$ cat config.mk
export PLATFORM = ihp-sg13g2
export DESIGN_NAME = store_rs_param
export DESIGN_NICKNAME = d
export VERILOG_FILES = /design/src/rtl/store_rs_pkg.sv /design/src/rtl/rs_cdb_match.sv /design/src/rtl/store_rs_param.sv
export SDC_FILE = /design/constraint.sdc
export NUM_CORES = 2
export LEC_CHECK = 0
export BUFFER_PORTS_ARGS = -buffer_cell sg13g2_buf_2
export CORE_MARGIN = 17
export CORE_UTILIZATION = 55
export DETAILED_ROUTE_END_ITERATION = 8
export PLACE_DENSITY = 0.89
export SLEW_MARGIN = 10
export SYNTH_ARGS = -nofsm -noshare
export SYNTH_HDL_FRONTEND = slang
export SYNTH_HIERARCHICAL = 1
export SYNTH_SLANG_ARGS = --single-unit
$ cat constraint.sdc
create_clock -name clock -period 3.1 [get_ports clock]
set_input_delay 0.31 -clock clock [delete_from_list [all_inputs] [get_ports clock]]
set_output_delay 0.31 -clock clock [all_outputs]
set_load 0.01 [all_outputs]
$ cat src/rtl/store_rs_pkg.sv
// Shared types and constants for the store reservation station.
// Entry control state lives here; payload widths follow the instantiating module.
package store_rs_pkg;

    localparam logic [5:0]  TagNoneDefault = 6'd16;
    localparam logic [6:0]  SwOp           = 7'b0100011;
    localparam int unsigned MaxAgeW        = 4;

    // Age 0 is the oldest busy entry; ages of busy entries are always unique.
    typedef struct packed {
        logic               busy;
        logic [MaxAgeW-1:0] age;
    } rs_ctrl_t;

endpackage

$ cat src/rtl/rs_cdb_match.sv
// Matches one waiting operand against every CDB port and captures its data.
// The lowest-numbered port wins when several carry the same tag.
module rs_cdb_match #(
    parameter int unsigned      XLEN      = 32,
    parameter int unsigned      TAG_W     = 6,
    parameter int unsigned      CDB_PORTS = 2,
    parameter logic [TAG_W-1:0] TAG_NONE  = TAG_W'(16)
) (
    input  logic [TAG_W-1:0]           q_i,
    input  logic [XLEN-1:0]            data_i,
    input  logic [CDB_PORTS-1:0]       cdb_valid_i,
    input  logic [CDB_PORTS*TAG_W-1:0] cdb_tag_i,
    input  logic [CDB_PORTS*XLEN-1:0]  cdb_data_i,
    output logic [TAG_W-1:0]           q_o,
    output logic [XLEN-1:0]            data_o
);

    logic hit;

    always_comb begin
        hit    = 1'b0;
        q_o    = q_i;
        data_o = data_i;
        if (q_i != TAG_NONE) begin
            for (int unsigned p = 0; p < CDB_PORTS; p++) begin
                if (!hit && cdb_valid_i[p] && (cdb_tag_i[p*TAG_W +: TAG_W] == q_i)) begin
                    hit    = 1'b1;
                    q_o    = TAG_NONE;
                    data_o = cdb_data_i[p*XLEN +: XLEN];
                end
            end
        end
    end

endmodule

$ cat src/rtl/store_rs_param.sv
// Parametrised store reservation station: buffers stores, wakes operands from the CDB
// and issues (value, base+offset, rob) through a registered valid/ready output.
module store_rs_param
    import store_rs_pkg::*;
#(
    parameter int unsigned      DEPTH     = 4,
    parameter int unsigned      XLEN      = 32,
    parameter int unsigned      TAG_W     = 6,
    parameter int unsigned      CDB_PORTS = 2,
    parameter logic [TAG_W-1:0] TAG_NONE  = TAG_W'(TagNoneDefault),
    parameter bit               IN_ORDER  = 1'b1
) (
    input  logic                         clock,
    input  logic                         reset,
    input  logic                         flush,
    input  logic                         disp_valid,
    output logic                         disp_ready,
    input  logic [XLEN-1:0]              disp_data,
    input  logic [TAG_W-1:0]             disp_q_data,
    input  logic [XLEN-1:0]              disp_base,
    input  logic [TAG_W-1:0]             disp_q_base,
    input  logic [XLEN-1:0]              disp_offset,
    input  logic [TAG_W-1:0]             disp_rob,
    input  logic [CDB_PORTS-1:0]         cdb_valid,
    input  logic [CDB_PORTS*TAG_W-1:0]   cdb_tag,
    input  logic [CDB_PORTS*XLEN-1:0]    cdb_data,
    output logic                         issue_valid,
    input  logic                         issue_ready,
    output logic [XLEN-1:0]              issue_data,
    output logic [XLEN-1:0]              issue_addr,
    output logic [TAG_W-1:0]             issue_rob,
    output logic [$clog2(DEPTH+1)-1:0]   count
);

    localparam int unsigned CNT_W = $clog2(DEPTH + 1);
    localparam int unsigned IDX_W = $clog2(DEPTH);
    localparam int unsigned AGE_W = MaxAgeW;

    rs_ctrl_t         ctrl_q   [DEPTH];
    rs_ctrl_t         ctrl_d   [DEPTH];
    logic [XLEN-1:0]  value_q  [DEPTH];
    logic [XLEN-1:0]  value_d  [DEPTH];
    logic [TAG_W-1:0] qv_q     [DEPTH];
    logic [TAG_W-1:0] qv_d     [DEPTH];
    logic [XLEN-1:0]  base_q   [DEPTH];
    logic [XLEN-1:0]  base_d   [DEPTH];
    logic [TAG_W-1:0] qb_q     [DEPTH];
    logic [TAG_W-1:0] qb_d     [DEPTH];
    logic [XLEN-1:0]  offset_q [DEPTH];
    logic [XLEN-1:0]  offset_d [DEPTH];
    logic [TAG_W-1:0] rob_q    [DEPTH];
    logic [TAG_W-1:0] rob_d    [DEPTH];

    logic [XLEN-1:0]  value_wk [DEPTH];
    logic [TAG_W-1:0] qv_wk    [DEPTH];
    logic [XLEN-1:0]  base_wk  [DEPTH];
    logic [TAG_W-1:0] qb_wk    [DEPTH];
    logic [DEPTH-1:0] entry_ready;

    logic [XLEN-1:0]  disp_value_cap, disp_base_cap;
    logic [TAG_W-1:0] disp_qv_cap, disp_qb_cap;

    logic [CNT_W-1:0] count_q, count_d;
    logic             issue_valid_q, issue_valid_d;
    logic [XLEN-1:0]  issue_data_q, issue_data_d;
    logic [XLEN-1:0]  issue_addr_q, issue_addr_d;
    logic [TAG_W-1:0] issue_rob_q, issue_rob_d;

    logic             cand_found, free_found, issue_load, do_disp;
    logic [IDX_W-1:0] cand_idx, free_idx;
    logic [AGE_W-1:0] cand_age, new_age;

    for (genvar i = 0; i < DEPTH; i++) begin : g_entry
        rs_cdb_match #(
            .XLEN(XLEN), .TAG_W(TAG_W), .CDB_PORTS(CDB_PORTS), .TAG_NONE(TAG_NONE)
        ) u_match_value (
            .q_i(qv_q[i]), .data_i(value_q[i]), .cdb_valid_i(cdb_valid),
            .cdb_tag_i(cdb_tag), .cdb_data_i(cdb_data), .q_o(qv_wk[i]), .data_o(value_wk[i])
        );
        rs_cdb_match #(
            .XLEN(XLEN), .TAG_W(TAG_W), .CDB_PORTS(CDB_PORTS), .TAG_NONE(TAG_NONE)
        ) u_match_base (
            .q_i(qb_q[i]), .data_i(base_q[i]), .cdb_valid_i(cdb_valid),
            .cdb_tag_i(cdb_tag), .cdb_data_i(cdb_data), .q_o(qb_wk[i]), .data_o(base_wk[i])
        );
        assign entry_ready[i] = ctrl_q[i].busy && (qv_q[i] == TAG_NONE) && (qb_q[i] == TAG_NONE);
    end

    rs_cdb_match #(
        .XLEN(XLEN), .TAG_W(TAG_W), .CDB_PORTS(CDB_PORTS), .TAG_NONE(TAG_NONE)
    ) u_disp_value (
        .q_i(disp_q_data), .data_i(disp_data), .cdb_valid_i(cdb_valid),
        .cdb_tag_i(cdb_tag), .cdb_data_i(cdb_data), .q_o(disp_qv_cap), .data_o(disp_value_cap)
    );

    rs_cdb_match #(
        .XLEN(XLEN), .TAG_W(TAG_W), .CDB_PORTS(CDB_PORTS), .TAG_NONE(TAG_NONE)
    ) u_disp_base (
        .q_i(disp_q_base), .data_i(disp_base), .cdb_valid_i(cdb_valid),
        .cdb_tag_i(cdb_tag), .cdb_data_i(cdb_data), .q_o(disp_qb_cap), .data_o(disp_base_cap)
    );

    // Candidate selection and lowest free slot.
    always_comb begin
        cand_found = 1'b0;
        cand_idx   = '0;
        cand_age   = '0;
        free_found = 1'b0;
        free_idx   = '0;
        for (int unsigned i = 0; i < DEPTH; i++) begin
            if (IN_ORDER) begin
                if (entry_ready[i] && (ctrl_q[i].age == '0)) begin
                    cand_found = 1'b1;
                    cand_idx   = IDX_W'(i);
                    cand_age   = '0;
                end
            end else if (entry_ready[i] && (!cand_found || (ctrl_q[i].age < cand_age))) begin
                cand_found = 1'b1;
                cand_idx   = IDX_W'(i);
                cand_age   = ctrl_q[i].age;
            end
            if (!free_found && !ctrl_q[i].busy) begin
                free_found = 1'b1;
                free_idx   = IDX_W'(i);
            end
        end
    end

    assign disp_ready = (count_q < CNT_W'(DEPTH));
    assign do_disp    = disp_valid && disp_ready && free_found && !flush;
    assign issue_load = cand_found && (!issue_valid_q || issue_ready);
    // The new entry sits behind everything still present after this cycle's free.
    assign new_age    = issue_load ? AGE_W'(count_q - 1'b1) : AGE_W'(count_q);

    always_comb begin
        for (int unsigned i = 0; i < DEPTH; i++) begin
            ctrl_d[i]   = ctrl_q[i];
            value_d[i]  = value_wk[i];
            qv_d[i]     = qv_wk[i];
            base_d[i]   = base_wk[i];
            qb_d[i]     = qb_wk[i];
            offset_d[i] = offset_q[i];
            rob_d[i]    = rob_q[i];
            if (issue_load && ctrl_q[i].busy && (ctrl_q[i].age > cand_age)) begin
                ctrl_d[i].age = ctrl_q[i].age - 1'b1;
            end
            if (issue_load && (cand_idx == IDX_W'(i))) begin
                ctrl_d[i].busy = 1'b0;
            end
            if (do_disp && (free_idx == IDX_W'(i))) begin
                ctrl_d[i].busy = 1'b1;
                ctrl_d[i].age  = new_age;
                value_d[i]     = disp_value_cap;
                qv_d[i]        = disp_qv_cap;
                base_d[i]      = disp_base_cap;
                qb_d[i]        = disp_qb_cap;
                offset_d[i]    = disp_offset;
                rob_d[i]       = disp_rob;
            end
            if (flush) begin
                ctrl_d[i].busy = 1'b0;
            end
        end
    end

    always_comb begin
        count_d       = count_q + CNT_W'(do_disp) - CNT_W'(issue_load);
        issue_valid_d = issue_valid_q;
        issue_data_d  = issue_data_q;
        issue_addr_d  = issue_addr_q;
        issue_rob_d   = issue_rob_q;
        if (issue_load) begin
            issue_valid_d = 1'b1;
            issue_data_d  = value_q[cand_idx];
            issue_addr_d  = base_q[cand_idx] + offset_q[cand_idx];
            issue_rob_d   = rob_q[cand_idx];
        end else if (issue_ready) begin
            issue_valid_d = 1'b0;
        end
        if (flush) begin
            count_d       = '0;
            issue_valid_d = 1'b0;
        end
    end

    always_ff @(posedge clock or negedge reset) begin
        if (!reset) begin
            for (int unsigned i = 0; i < DEPTH; i++) begin
                ctrl_q[i]   <= '0;
                value_q[i]  <= '0;
                qv_q[i]     <= TAG_NONE;
                base_q[i]   <= '0;
                qb_q[i]     <= TAG_NONE;
                offset_q[i] <= '0;
                rob_q[i]    <= '0;
            end
            count_q       <= '0;
            issue_valid_q <= 1'b0;
            issue_data_q  <= '0;
            issue_addr_q  <= '0;
            issue_rob_q   <= TAG_NONE;
        end else begin
            for (int unsigned i = 0; i < DEPTH; i++) begin
                ctrl_q[i]   <= ctrl_d[i];
                value_q[i]  <= value_d[i];
                qv_q[i]     <= qv_d[i];
                base_q[i]   <= base_d[i];
                qb_q[i]     <= qb_d[i];
                offset_q[i] <= offset_d[i];
                rob_q[i]    <= rob_d[i];
            end
            count_q       <= count_d;
            issue_valid_q <= issue_valid_d;
            issue_data_q  <= issue_data_d;
            issue_addr_q  <= issue_addr_d;
            issue_rob_q   <= issue_rob_d;
        end
    end

    assign count       = count_q;
    assign issue_valid = issue_valid_q;
    assign issue_data  = issue_data_q;
    assign issue_addr  = issue_addr_q;
    assign issue_rob   = issue_rob_q;

endmodule

$ cat ihp-sg13g2_excerpts/config.mk
# Excerpt of ihp-sg13g2/config.mk
# The design's config.mk overrides what is set with ?=.
export DONT_USE_CELLS += \
sg13g2_lgcp_1 \
sg13g2_sighold \
sg13g2_slgcp_1 \
sg13g2_dfrbp_2
export IO_PLACER_V ?= Metal2
export IO_PLACER_H ?= Metal3
export CORE_MARGIN ?= 17.5
export PLACE_DENSITY ?= 0.65
export MIN_ROUTING_LAYER    ?= Metal2
export MAX_ROUTING_LAYER    ?= Metal5
$ cat ihp-sg13g2_excerpts/tech.lef
# Excerpt of ihp-sg13g2/lef/sg13g2_tech.lef
LAYER Metal2
  TYPE ROUTING ;
  DIRECTION VERTICAL ;
  PITCH 0.48 ;
  WIDTH 0.20 ;
END Metal2
LAYER Metal3
  TYPE ROUTING ;
  DIRECTION HORIZONTAL ;
  PITCH 0.42 ;
  WIDTH 0.20 ;
END Metal3
LAYER Metal4
  TYPE ROUTING ;
  DIRECTION VERTICAL ;
  PITCH 0.48 ;
  WIDTH 0.20 ;
END Metal4
LAYER Metal5
  TYPE ROUTING ;
  DIRECTION HORIZONTAL ;
  PITCH 0.42 ;
  WIDTH 0.20 ;
END Metal5
# Excerpt of ihp-sg13g2/lef/sg13g2_stdcell.lef
SITE CoreSite
  CLASS CORE ;
  SIZE 0.48 BY 3.78 ;
END CoreSite
$ cat ihp-sg13g2_excerpts/setRC.tcl
# Excerpt of ihp-sg13g2/setRC.tcl
# Resistance in kohm and capacitance in pF, per um of wire. Final timing uses extracted values instead.
set_layer_rc -layer Metal2 -resistance 2.53519E-03 -capacitance 1.69121E-04
set_layer_rc -layer Metal3 -resistance 1.54329E-03 -capacitance 1.82832E-04
set_layer_rc -layer Metal4 -resistance 6.31424E-04 -capacitance 1.66454E-04
set_layer_rc -layer Metal5 -resistance 6.84051E-04 -capacitance 8.57431E-05
set_wire_rc -signal -resistance 2.07259E-03 -capacitance 1.73072E-04
set_wire_rc -clock -resistance 2.48603E-03 -capacitance 1.44812E-04
$ cat ihp-sg13g2_excerpts/cells.lib
/* An excerpt, not the whole library; the values are those that the flow read. Cells: for some kinds
   of gate, the type with the most instances after synthesis. Some cells of the worst setup path
   after synthesis are included. Some of that path's arcs have their delay table, in full. Of an
   arc's conditions, only those that set its delay on the path are kept. The other tables are
   samples, cut to their first index points. Other cells, attributes and tables are omitted. */
/* ihp-sg13g2/lib/sg13g2_stdcell_typ_1p20V_25C.lib */
library (sg13g2_stdcell_typ_1p20V_25C) {
  delay_model : table_lookup;
  capacitive_load_unit (1,pf);
  leakage_power_unit : "1pW";
  time_unit : "1ns";
  voltage_unit : "1V";
  nom_temperature : 25;
  nom_voltage : 1.2;
  operating_conditions (sg13g2_stdcell_typ_1p20V_25C) {
    process : 1;
    temperature : 25;
    voltage : 1.2;
  }
  lu_table_template (TIMING_DELAY_7x7ds1) {
    variable_1 : input_net_transition;
    variable_2 : total_output_net_capacitance;
  }
  power_lut_template (passive_POWER_7x1ds1) {
    variable_1 : input_transition_time;
  }
  cell (sg13g2_a21o_1) {
    area : 12.7008;
    pin (X) {
      direction : "output";
      function : "((A1*A2)+B1)";
      timing () {
        related_pin : "B1";
        timing_sense : positive_unate;
        timing_type : combinational;
        when : "(A1 * !A2)";
        cell_fall (TIMING_DELAY_7x7ds1) {
          index_1 ("0.0186, 0.0966, 0.174, 0.3294, 0.6408, 1.263, 2.5074");
          index_2 ("0.001, 0.0234, 0.039, 0.0648, 0.108, 0.18, 0.3");
          values ( \
            "0.0901402, 0.154753, 0.190701, 0.248833, 0.345181, 0.505336, 0.771759", \
            "0.12255, 0.187535, 0.223801, 0.282021, 0.378277, 0.538487, 0.805015", \
            "0.146158, 0.212662, 0.249121, 0.307515, 0.404032, 0.564307, 0.83072", \
            "0.180788, 0.24963, 0.286374, 0.344934, 0.441959, 0.602351, 0.869126", \
            "0.228856, 0.303456, 0.340949, 0.39918, 0.496167, 0.656833, 0.923722", \
            "0.291131, 0.376099, 0.414691, 0.472539, 0.569275, 0.729958, 0.997325", \
            "0.370661, 0.475097, 0.517637, 0.578478, 0.676273, 0.835808, 1.10286" \
          );
        }
      }
    }
    pin (A1) {
      direction : "input";
      capacitance : 0.00271758;
      rise_capacitance : 0.00270998;
      fall_capacitance : 0.00272519;
    }
    pin (A2) {
      direction : "input";
      capacitance : 0.00280734;
      rise_capacitance : 0.00285139;
      fall_capacitance : 0.00276328;
    }
    pin (B1) {
      direction : "input";
      capacitance : 0.00263163;
      rise_capacitance : 0.00269596;
      fall_capacitance : 0.00256731;
    }
  }
  cell (sg13g2_a22oi_1) {
    area : 10.8486;
    cell_leakage_power : 138.865;
    pin (Y) {
      direction : "output";
      function : "!((A1*A2)+(B1*B2))";
    }
    pin (A1) {
      direction : "input";
      capacitance : 0.00310361;
      rise_capacitance : 0.00308057;
      fall_capacitance : 0.00312665;
    }
    pin (A2) {
      direction : "input";
      capacitance : 0.00309569;
      rise_capacitance : 0.00314706;
      fall_capacitance : 0.00304433;
    }
    pin (B1) {
      direction : "input";
      capacitance : 0.00303787;
      rise_capacitance : 0.00317505;
      fall_capacitance : 0.0029007;
    }
    pin (B2) {
      direction : "input";
      capacitance : 0.00301539;
      rise_capacitance : 0.00307879;
      fall_capacitance : 0.002952;
    }
  }
  cell (sg13g2_dfrbpq_1) {
    area : 48.9888;
    cell_leakage_power : 510.516;
    pin (Q) {
      direction : "output";
      function : "IQ";
    }
    pin (CLK) {
      direction : "input";
      capacitance : 0.00276968;
      rise_capacitance : 0.00296935;
      fall_capacitance : 0.00253673;
      internal_power () {
        rise_power (passive_POWER_7x1ds1) {
          index_1 ("0.0186, 0.0966");
          values ( \
            "0.0110468, 0.0106605" \
          );
        }
      }
    }
    pin (D) {
      direction : "input";
      capacitance : 0.00141962;
      rise_capacitance : 0.00140953;
      fall_capacitance : 0.00142972;
    }
    pin (RESET_B) {
      direction : "input";
      capacitance : 0.00508666;
      rise_capacitance : 0.00509659;
      fall_capacitance : 0.00507838;
    }
    ff (IQ,IQN) {
      clear : "RESET_B'";
      clocked_on : "CLK";
      next_state : "D";
    }
  }
  cell (sg13g2_inv_1) {
    area : 5.4432;
    cell_leakage_power : 63.0032;
    pin (Y) {
      direction : "output";
      function : "!(A)";
    }
    pin (A) {
      direction : "input";
      capacitance : 0.00286745;
      rise_capacitance : 0.0029192;
      fall_capacitance : 0.00281571;
    }
  }
  cell (sg13g2_mux2_1) {
    area : 18.144;
    cell_leakage_power : 246.339;
    pin (X) {
      direction : "output";
      function : "(!S*A0)+(S*A1)";
    }
    pin (A0) {
      direction : "input";
      capacitance : 0.00278055;
      rise_capacitance : 0.00282301;
      fall_capacitance : 0.00273808;
    }
    pin (A1) {
      direction : "input";
      capacitance : 0.00288461;
      rise_capacitance : 0.0029269;
      fall_capacitance : 0.00284232;
    }
    pin (S) {
      direction : "input";
      capacitance : 0.00505031;
      rise_capacitance : 0.00509659;
      fall_capacitance : 0.00500403;
    }
  }
  cell (sg13g2_nand4_1) {
    area : 10.8864;
    pin (Y) {
      direction : "output";
      function : "!(A*B*C*D)";
      timing () {
        related_pin : "A";
        timing_sense : negative_unate;
        timing_type : combinational;
        cell_rise (TIMING_DELAY_7x7ds1) {
          index_1 ("0.0186, 0.0966, 0.174, 0.3294, 0.6408, 1.263, 2.5074");
          index_2 ("0.001, 0.0234, 0.039, 0.0648, 0.108, 0.18, 0.3");
          values ( \
            "0.0272544, 0.0907524, 0.133989, 0.205571, 0.324984, 0.524647, 0.856507", \
            "0.0525253, 0.133998, 0.17854, 0.250373, 0.369852, 0.569288, 0.901467", \
            "0.0650716, 0.168484, 0.217994, 0.292364, 0.412489, 0.611684, 0.943915", \
            "0.0814472, 0.222153, 0.284059, 0.370227, 0.497999, 0.699821, 1.03207", \
            "0.0997191, 0.299722, 0.383367, 0.49595, 0.649433, 0.870393, 1.21101", \
            "0.115788, 0.398111, 0.518628, 0.67223, 0.877459, 1.15124, 1.53689", \
            "0.120122, 0.51377, 0.687656, 0.911749, 1.19725, 1.56992, 2.06166" \
          );
        }
      }
    }
    pin (A) {
      direction : "input";
      capacitance : 0.00287103;
      rise_capacitance : 0.00290247;
      fall_capacitance : 0.00283958;
    }
    pin (B) {
      direction : "input";
      capacitance : 0.00301034;
      rise_capacitance : 0.00310698;
      fall_capacitance : 0.00291369;
    }
    pin (C) {
      direction : "input";
      capacitance : 0.00302907;
      rise_capacitance : 0.00313842;
      fall_capacitance : 0.00291972;
    }
    pin (D) {
      direction : "input";
      capacitance : 0.00299934;
      rise_capacitance : 0.00312127;
      fall_capacitance : 0.00287742;
    }
  }
  cell (sg13g2_nor4_1) {
    area : 10.8864;
    cell_leakage_power : 99.7618;
    pin (Y) {
      direction : "output";
      function : "!(A+B+C+D)";
    }
    pin (A) {
      direction : "input";
      capacitance : 0.00298675;
      rise_capacitance : 0.0029524;
      fall_capacitance : 0.00302109;
    }
    pin (B) {
      direction : "input";
      capacitance : 0.003003;
      rise_capacitance : 0.00299387;
      fall_capacitance : 0.00301212;
    }
    pin (C) {
      direction : "input";
      capacitance : 0.00297233;
      rise_capacitance : 0.00298617;
      fall_capacitance : 0.00295848;
    }
    pin (D) {
      direction : "input";
      capacitance : 0.00283259;
      rise_capacitance : 0.00292446;
      fall_capacitance : 0.00274073;
    }
  }
}
# Word-level counts from Yosys, hierarchy flattened
# Index checks and enable logic that the tools add are counted.
# classes
add_sub_neg	8
magnitude_cmp	6
eq_ne	44
muxes	143
bitwise_logic	1
reduce_logical	122
# ops
cell	n
$mux 32	44
$mux 6	40
$bmux 32 s2	3
$eq 6x6->1	20
$logic_and 1x1->1	65
$ne 6x5->1 const B	10
$eq 6x5->1 const B	8
$mux 1	41
$reduce_bool 3->1	13
$add 32x32->32	1
$reduce_bool 2->1	12
$mux 4	5
$mux 5	4
$logic_not 1->1	17
$gt 4x1->1 const B	4
$logic_not 4->1	4
$reduce_and 2->1	8
$sub 4x1->4 const B	4
$bmux 6 s2	1
$eq 2x2->1 const B	4
$mux 2	4
$eq 2x1->1 const B	2
$logic_not 2->1	2
$sub 3x1->4 const B	1
other kinds (7)	7
# totals
regBits	550
input_bits	197
wordCells	361

# Logic depth before layout (Yosys ltp)
# depth
depth_word	14
mapped_depth	26

# Modules after synthesis
# The synthesis kept the hierarchy.
# by_module_without_submodules
module	instances	cells_per_inst	area_each_um2
store_rs_param	1	2418	48017.5
rs_cdb_match	10	212	2297.6

# Worst setup path after synthesis
# OpenSTA, ideal clock, no wires.
# synth_timing
path_kind	reg-to-reg
from	register qb_q[13] (netlist bit)
to	register issue_addr_q[30] (netlist: issue_addr[30])
setup_time_ns	0.128
t_arrival_ns	2.787
required_time_ns	2.972
setup_slack_ns	0.184
stages_incl_launch_ff	24
n_path_buf	5
synth_period_minus_slack_ns	2.916
cell_sequence	dfrbpq_1 > or2_1 > buf_2 > or3_1 > buf_2 > nor2_1 > buf_2 > mux2_1 > mux2_1 > mux2_1 > buf_1 > xnor2_1 > nor3_1 > nand3_1 > a21o_1 > buf_4 > nand4_1 > nand4_1 > nor3_1 > nor4_2 > a21o_1 > a21o_2 > xnor2_1 > o21ai_1
# synth_between
elab_chain_len	11
word_cells_on_any_way	18
classes_between	1 x add/sub; 1 x eq/ne; 12 x mux; 1 x bitwise; 3 x reduce/logical
# synth_lines
element	line_no	text
from (decl)	store_rs_param.sv:47	logic [TAG_W-1:0] qb_q [DEPTH];
from (signal, indexed assignment)	store_rs_param.sv:208	qb_q[i] <= qb_d[i];
$eq 6x5->1 (*)	store_rs_param.sv:86	assign entry_ready[i] = ctrl_q[i].busy && (qv_q[i] == TAG_NONE) && (qb_q[i] == TAG_NONE);
$logic_and 1x1->1 (*)	store_rs_param.sv:86	
$logic_and 1x1->1 (*)	store_rs_param.sv:112	if (entry_ready[i] && (ctrl_q[i].age == '0)) begin
$mux 1	store_rs_param.sv:112	
$mux 2 (2 in a row)	store_rs_param.sv:112	
$not 2->3 (not written as such)	store_rs_param.sv:175	issue_addr_d = base_q[cand_idx] + offset_q[cand_idx];
$bmux 32 s2	store_rs_param.sv:175	
$mux 32 (not written as such) (2 in a row)	store_rs_param.sv:175	
$add 32x32->32	store_rs_param.sv:175	
to (signal assigned)	store_rs_param.sv:215	issue_addr_q <= issue_addr_d;
to (decl)	store_rs_param.sv:66	logic [XLEN-1:0] issue_addr_q, issue_addr_d;
# Mark *: on every way between the ends. The rest lies on a longest branch, timed or not. The select of a mux whose other input is x is not followed.
# A chain may end at the register's enable or synchronous reset.

# Final worst setup path
# layout_timing
from	register qv_q[8] (netlist bit)
to	register issue_addr_q[30] (netlist: issue_addr[30])
# layout_between
elab_chain_len	11
word_cells_on_any_way	17
classes_between	1 x add/sub; 1 x eq/ne; 10 x mux; 1 x bitwise; 4 x reduce/logical
# layout_lines
element	line_no	text
from (decl)	store_rs_param.sv:43	logic [TAG_W-1:0] qv_q [DEPTH];
from (signal, indexed assignment)	store_rs_param.sv:206	qv_q[i] <= qv_d[i];
$eq 6x5->1 (*)	store_rs_param.sv:86	
$logic_and 1x1->1 (*) (2 in a row)	store_rs_param.sv:86	
$logic_and 1x1->1 (*)	store_rs_param.sv:112	
$mux 2 (2 in a row)	store_rs_param.sv:112	
$not 2->3 (not written as such)	store_rs_param.sv:175	
$bmux 32 s2	store_rs_param.sv:175	
$mux 32 (not written as such) (2 in a row)	store_rs_param.sv:175	
$add 32x32->32	store_rs_param.sv:175	
# Marks and branches as above.

# Cells and area after synthesis, for the excerpt's cell types
# synth_cells_by_type
cell	n	area_um2
mux2_1	789	14315.6
inv_1	717	3902.8
dfrbpq_1	550	26943.8
nor4_1	351	3821.1
a22oi_1	346	3753.6
nand4_1	24	261.3
a21o_1	10	127.0
types not in the excerpt (30)	1751	17868.2
all cells	4538	70993.5

# Worst setup path after synthesis, arc by arc
# OpenSTA, ideal clock, no wires.
# synth_launch
path_kind	reg-to-reg
launch_clock_arrival_ns	0.0000
# synth_arcs
cell	arc	edges	input_slew_ns	fanout	load_pF	arc_delay_ns
dfrbpq_1	CLK->Q	rise->fall	0.0000	7	0.0270	0.2082
or2_1	A->X	fall->fall	0.0896	1	0.0026	0.1240
buf_2	A->X	fall->fall	0.0281	8	0.0233	0.0955
or3_1	B->X	fall->fall	0.0482	1	0.0026	0.1441
buf_2	A->X	fall->fall	0.0331	3	0.0099	0.0798
nor2_1	A->Y	fall->rise	0.0291	3	0.0082	0.0878
buf_2	A->X	rise->rise	0.0884	10	0.0379	0.1468
mux2_1	S->X	rise->fall	0.0877	1	0.0028	0.1736
mux2_1	A1->X	fall->fall	0.0350	1	0.0028	0.1098
mux2_1	A1->X	fall->fall	0.0351	1	0.0022	0.1078
buf_1	A->X	fall->fall	0.0334	4	0.0145	0.0924
xnor2_1	A->Y	fall->fall	0.0541	2	0.0086	0.1203
nor3_1	B->Y	fall->rise	0.0734	2	0.0062	0.1358
nand3_1	B->Y	rise->fall	0.1227	1	0.0026	0.0955
a21o_1	B1->X	fall->fall	0.0605	1	0.0036	0.1149
buf_4	A->X	fall->fall	0.0296	5	0.0142	0.0769
nand4_1	A->Y	fall->rise	0.0264	1	0.0031	0.0360
nand4_1	D->Y	rise->fall	0.0413	3	0.0092	0.1557
nor3_1	A->Y	fall->rise	0.1380	1	0.0057	0.1534
nor4_2	A->Y	rise->fall	0.1164	2	0.0084	0.0787
a21o_1	A2->X	fall->fall	0.0516	2	0.0084	0.1353
a21o_2	A2->X	fall->fall	0.0435	3	0.0113	0.1533
xnor2_1	A->Y	fall->fall	0.0431	1	0.0032	0.0917
o21ai_1	A2->Y	fall->rise	0.0416	1	0.0014	0.0701
# synth_capture
t_arrival_ns	2.7874
required_time_ns	2.9717
setup_slack_ns	0.1842

==> metrics.cfg <==
[logic_synthesis]
synthCells=4538
synth-compound-area-share_pct=10.6
synthesis.area_mm2=0.0710
synth_xor_area_share_pct=4.13
synth_comb_area_leader=multiplexers
ys_types=37
yosysSeqAreaShare_pct=38.0
muxShareOfSynthArea_pct=20.2
synth_nets=4735
yosys.area_share.simple_pct=15.1
syn_area_per_cell_um2=15.6
ys_ff_latch=550
yosys_warnings=13

[timing]
rsz0062_at_grt=true
hold_viol=0
setup_viol=8
clock_skew_ns=0.0288
maxSlewViolCount=0
setup_slack_ns=-0.226
fmax_mhz=301
fin_crit_sh_pct=107
slew_headroom_pct=67.7
fin_crit_ns=3.33
drv_fanout=2
holdWs_ns=0.157
tightest_slew_ns=0.811

[layout]
final_cell_mix=buf_1 (798), mux2_1 (789), inv_1 (717)
layout_commonest_cell=buf_1
nNetsFinal=5565
final_cells=5384
multi_input_area_mm2=0.0356
ff_latch_area_mm2=0.0269
fillCellCount=5736
drive_above_1_share_pct=9.58
synthToLayoutAreaGrowth_pct=13.0

[floorplan]
tapcell.inserted=0
placementRows=94
start_util_pct=55.7
die-area_mm2=0.155
die_h_um=393
core_area_mm2=0.127
die_x_um=393
pin_count=272

[min_path]
worstHoldPathType=in2reg
hold_depth=3

[routing]
drtAntennaViolNets=0
wl_metal3_um=82500
dr_total_vias=40591
route.detailed.drc=0
routed.top_layer=Metal5
wl_metal4_um=28900
drt_iter0_drc=4975
wl_per_cell_um=37.1
wl_metal2_um=85900
wl_um=200000
dr.pass1.iters=5
viasPerCell=7.54

[worst_setup_path]
endpoint_kind=flip-flop
r2r_cells=25
start_kind=flip-flop
cp.required_ns=3.30
crit_path_max_incr_delay_ns=0.24
slowest_stage=and4_2
worstSetupPathType=reg2reg
cp_data_arrival_time_ns=3.52
crit_fanout=6

[place]
routabilityCongestion=0.594
placedCellCount=5242
dp_hpwl_um=151000
portBuffers=271

[run_status]
failed_checks=max-fanout violations, negative setup slack
run_status=finished with violations

[power_and_ir_drop]
peakVddDrop_uv=9900
comb_power_share_pct=28.8
p_switching_mw=8.14
p_per_area_mw_per_mm2=356
p_int_mw=20.4
power_mw=28.6
p_seq_share_pct=47.2
sw_frac_of_total_pct=28.5
p_leak_nw=3620
clockPowerShare_pct=24.1

[global_route]
track_usage_pct=16.1
grt_max_degree=17
antenna_found_initial=0
grt_pass1_wl_um=291000
grt_overflow=0
grt_pass1_vias=37558

[clock_network]
cts_tree=built
clock_path_buffers=3
htree_levels=4
clockRootBuffer=buf_16
clk_pin_slew_ns=0.03
numCtsBuffers=86
cts_hold_buf=0
clock_sinks=550
clk_latency_ns=0.35

[flow_run]
drv_cap=0

-- cells by family (layout without fill, tap and decap cells) --
group	Yosys count	after routing
XOR/XNOR	202	202
AND/OR/NAND/NOR	1126	1126
buffers and inverters	1128	1968
flip-flops	550	550
multiplexers	789	789
AO/OA/AOI/OAI	743	743
other	0	6
-- metal layers --
| metal | vias to the layer above | track usage [%] |
|---|---|---|
| Metal1 | 17808 | - |
| Metal2 | 18665 | 38.6 |
| Metal3 | 3914 | 24.2 |
| Metal4 | 204 | 2.98 |
| Metal5 | - | 0.326 |
-- power by group through the flow --
stage	clock network (mW)	logic, mW	registers [mW]
2_1_floorplan	0	5.18	13.1
3_3_place_gp	0	7.25	13.3
3_5_place_dp	0	7.61	13.4
4_1_cts	6.83	7.87	13.4
5_1_grt	7.09	8.80	13.6
6_report	6.88	8.23	13.5
-- stage by stage --
stage | cell area [um^2] | setup slack (ns) | TNS (ns) | util, %
floorplan | 71000 | 0.184 | 0 | -
finish | 80300 | -0.226 | -0.996 | 63.0
CTS | 79800 | -0.142 | -0.323 | 62.7
global route | 80200 | -0.353 | -2.45 | 63.0
detailed placement | 75300 | -0.421 | -2.20 | 59.1
global placement | 75300 | -0.267 | -0.917 | 59.1
-- cell usage after synthesis (all sizes together) --
library cell	instances	area (um^2)
mux2	789	14300
inv	717	3900
dfrbpq	550	26900
buf	411	4660
nor4	359	4000
a22oi	346	3750
nand2	272	2010
o21ai	244	2210
xnor2	142	2060
a21oi	123	1140
nor2	111	809
nand3	108	980
and2	87	789
xor2	60	871
nor3	37	408
nand2b	30	272
and4	24	348
nand4	24	261
a221oi	19	276
and3	18	229
or2	18	163
nand3b	15	191
nor2b	13	118
a21o	11	142
or3	5	63.5
or4	5	72.6
-- area by class of cell --
cell class	instances	share of cell area [%]
multi-input combinational	2860	44.4
sequential	550	33.6
antenna	6	0.0407
timing repair buffer	1153	11.6
inverter	717	4.86
clock buffer	97	5.48
clock inverter	1	0.00904
-- registers in the layout, summed over array words and instances, names as in the netlist, 24 cells and up --
name	count
rob_q	24
issue_addr	32
issue_data	32
base_q	128
value_q	128
qv_q	24
offset_q	128
qb_q	24
-- timing repair --
item                                    in CTS  in global routing
endpoints found under the hold margin        0                  0
setup buffers                               15                 34
resized for setup                           11                 33
pin swaps                                   18                 42
endpoints found under the setup margin      11                 13
-- worst paths after layout --
check / slack, ns / from / to
worst min register to register: 0.28 / issue_addr[19] / issue_addr[19]
worst max register to register: -0.23 / qv_q[8] / issue_addr[30]
min in group asynchronous: 0.30 / reset / issue_data[23]
max in group asynchronous: 1.64 / reset / qv_q[15]
worst min-delay path: 0.16 / disp_offset[7] / offset_q[39]
worst max-delay path: -0.23 / qv_q[8] / issue_addr[30]
-- critical path: cells and delay by family, from the launching register on --
kind                      cells  cell delay (ns)
buffers and inverters         7             0.73
DFF                           1             0.19
xor gates and xnor gates      1             0.11
and+or+nand+nor              10             1.19
AOI/OAI and AO/OA             7             0.98
(Power assumes the default switching activity.)
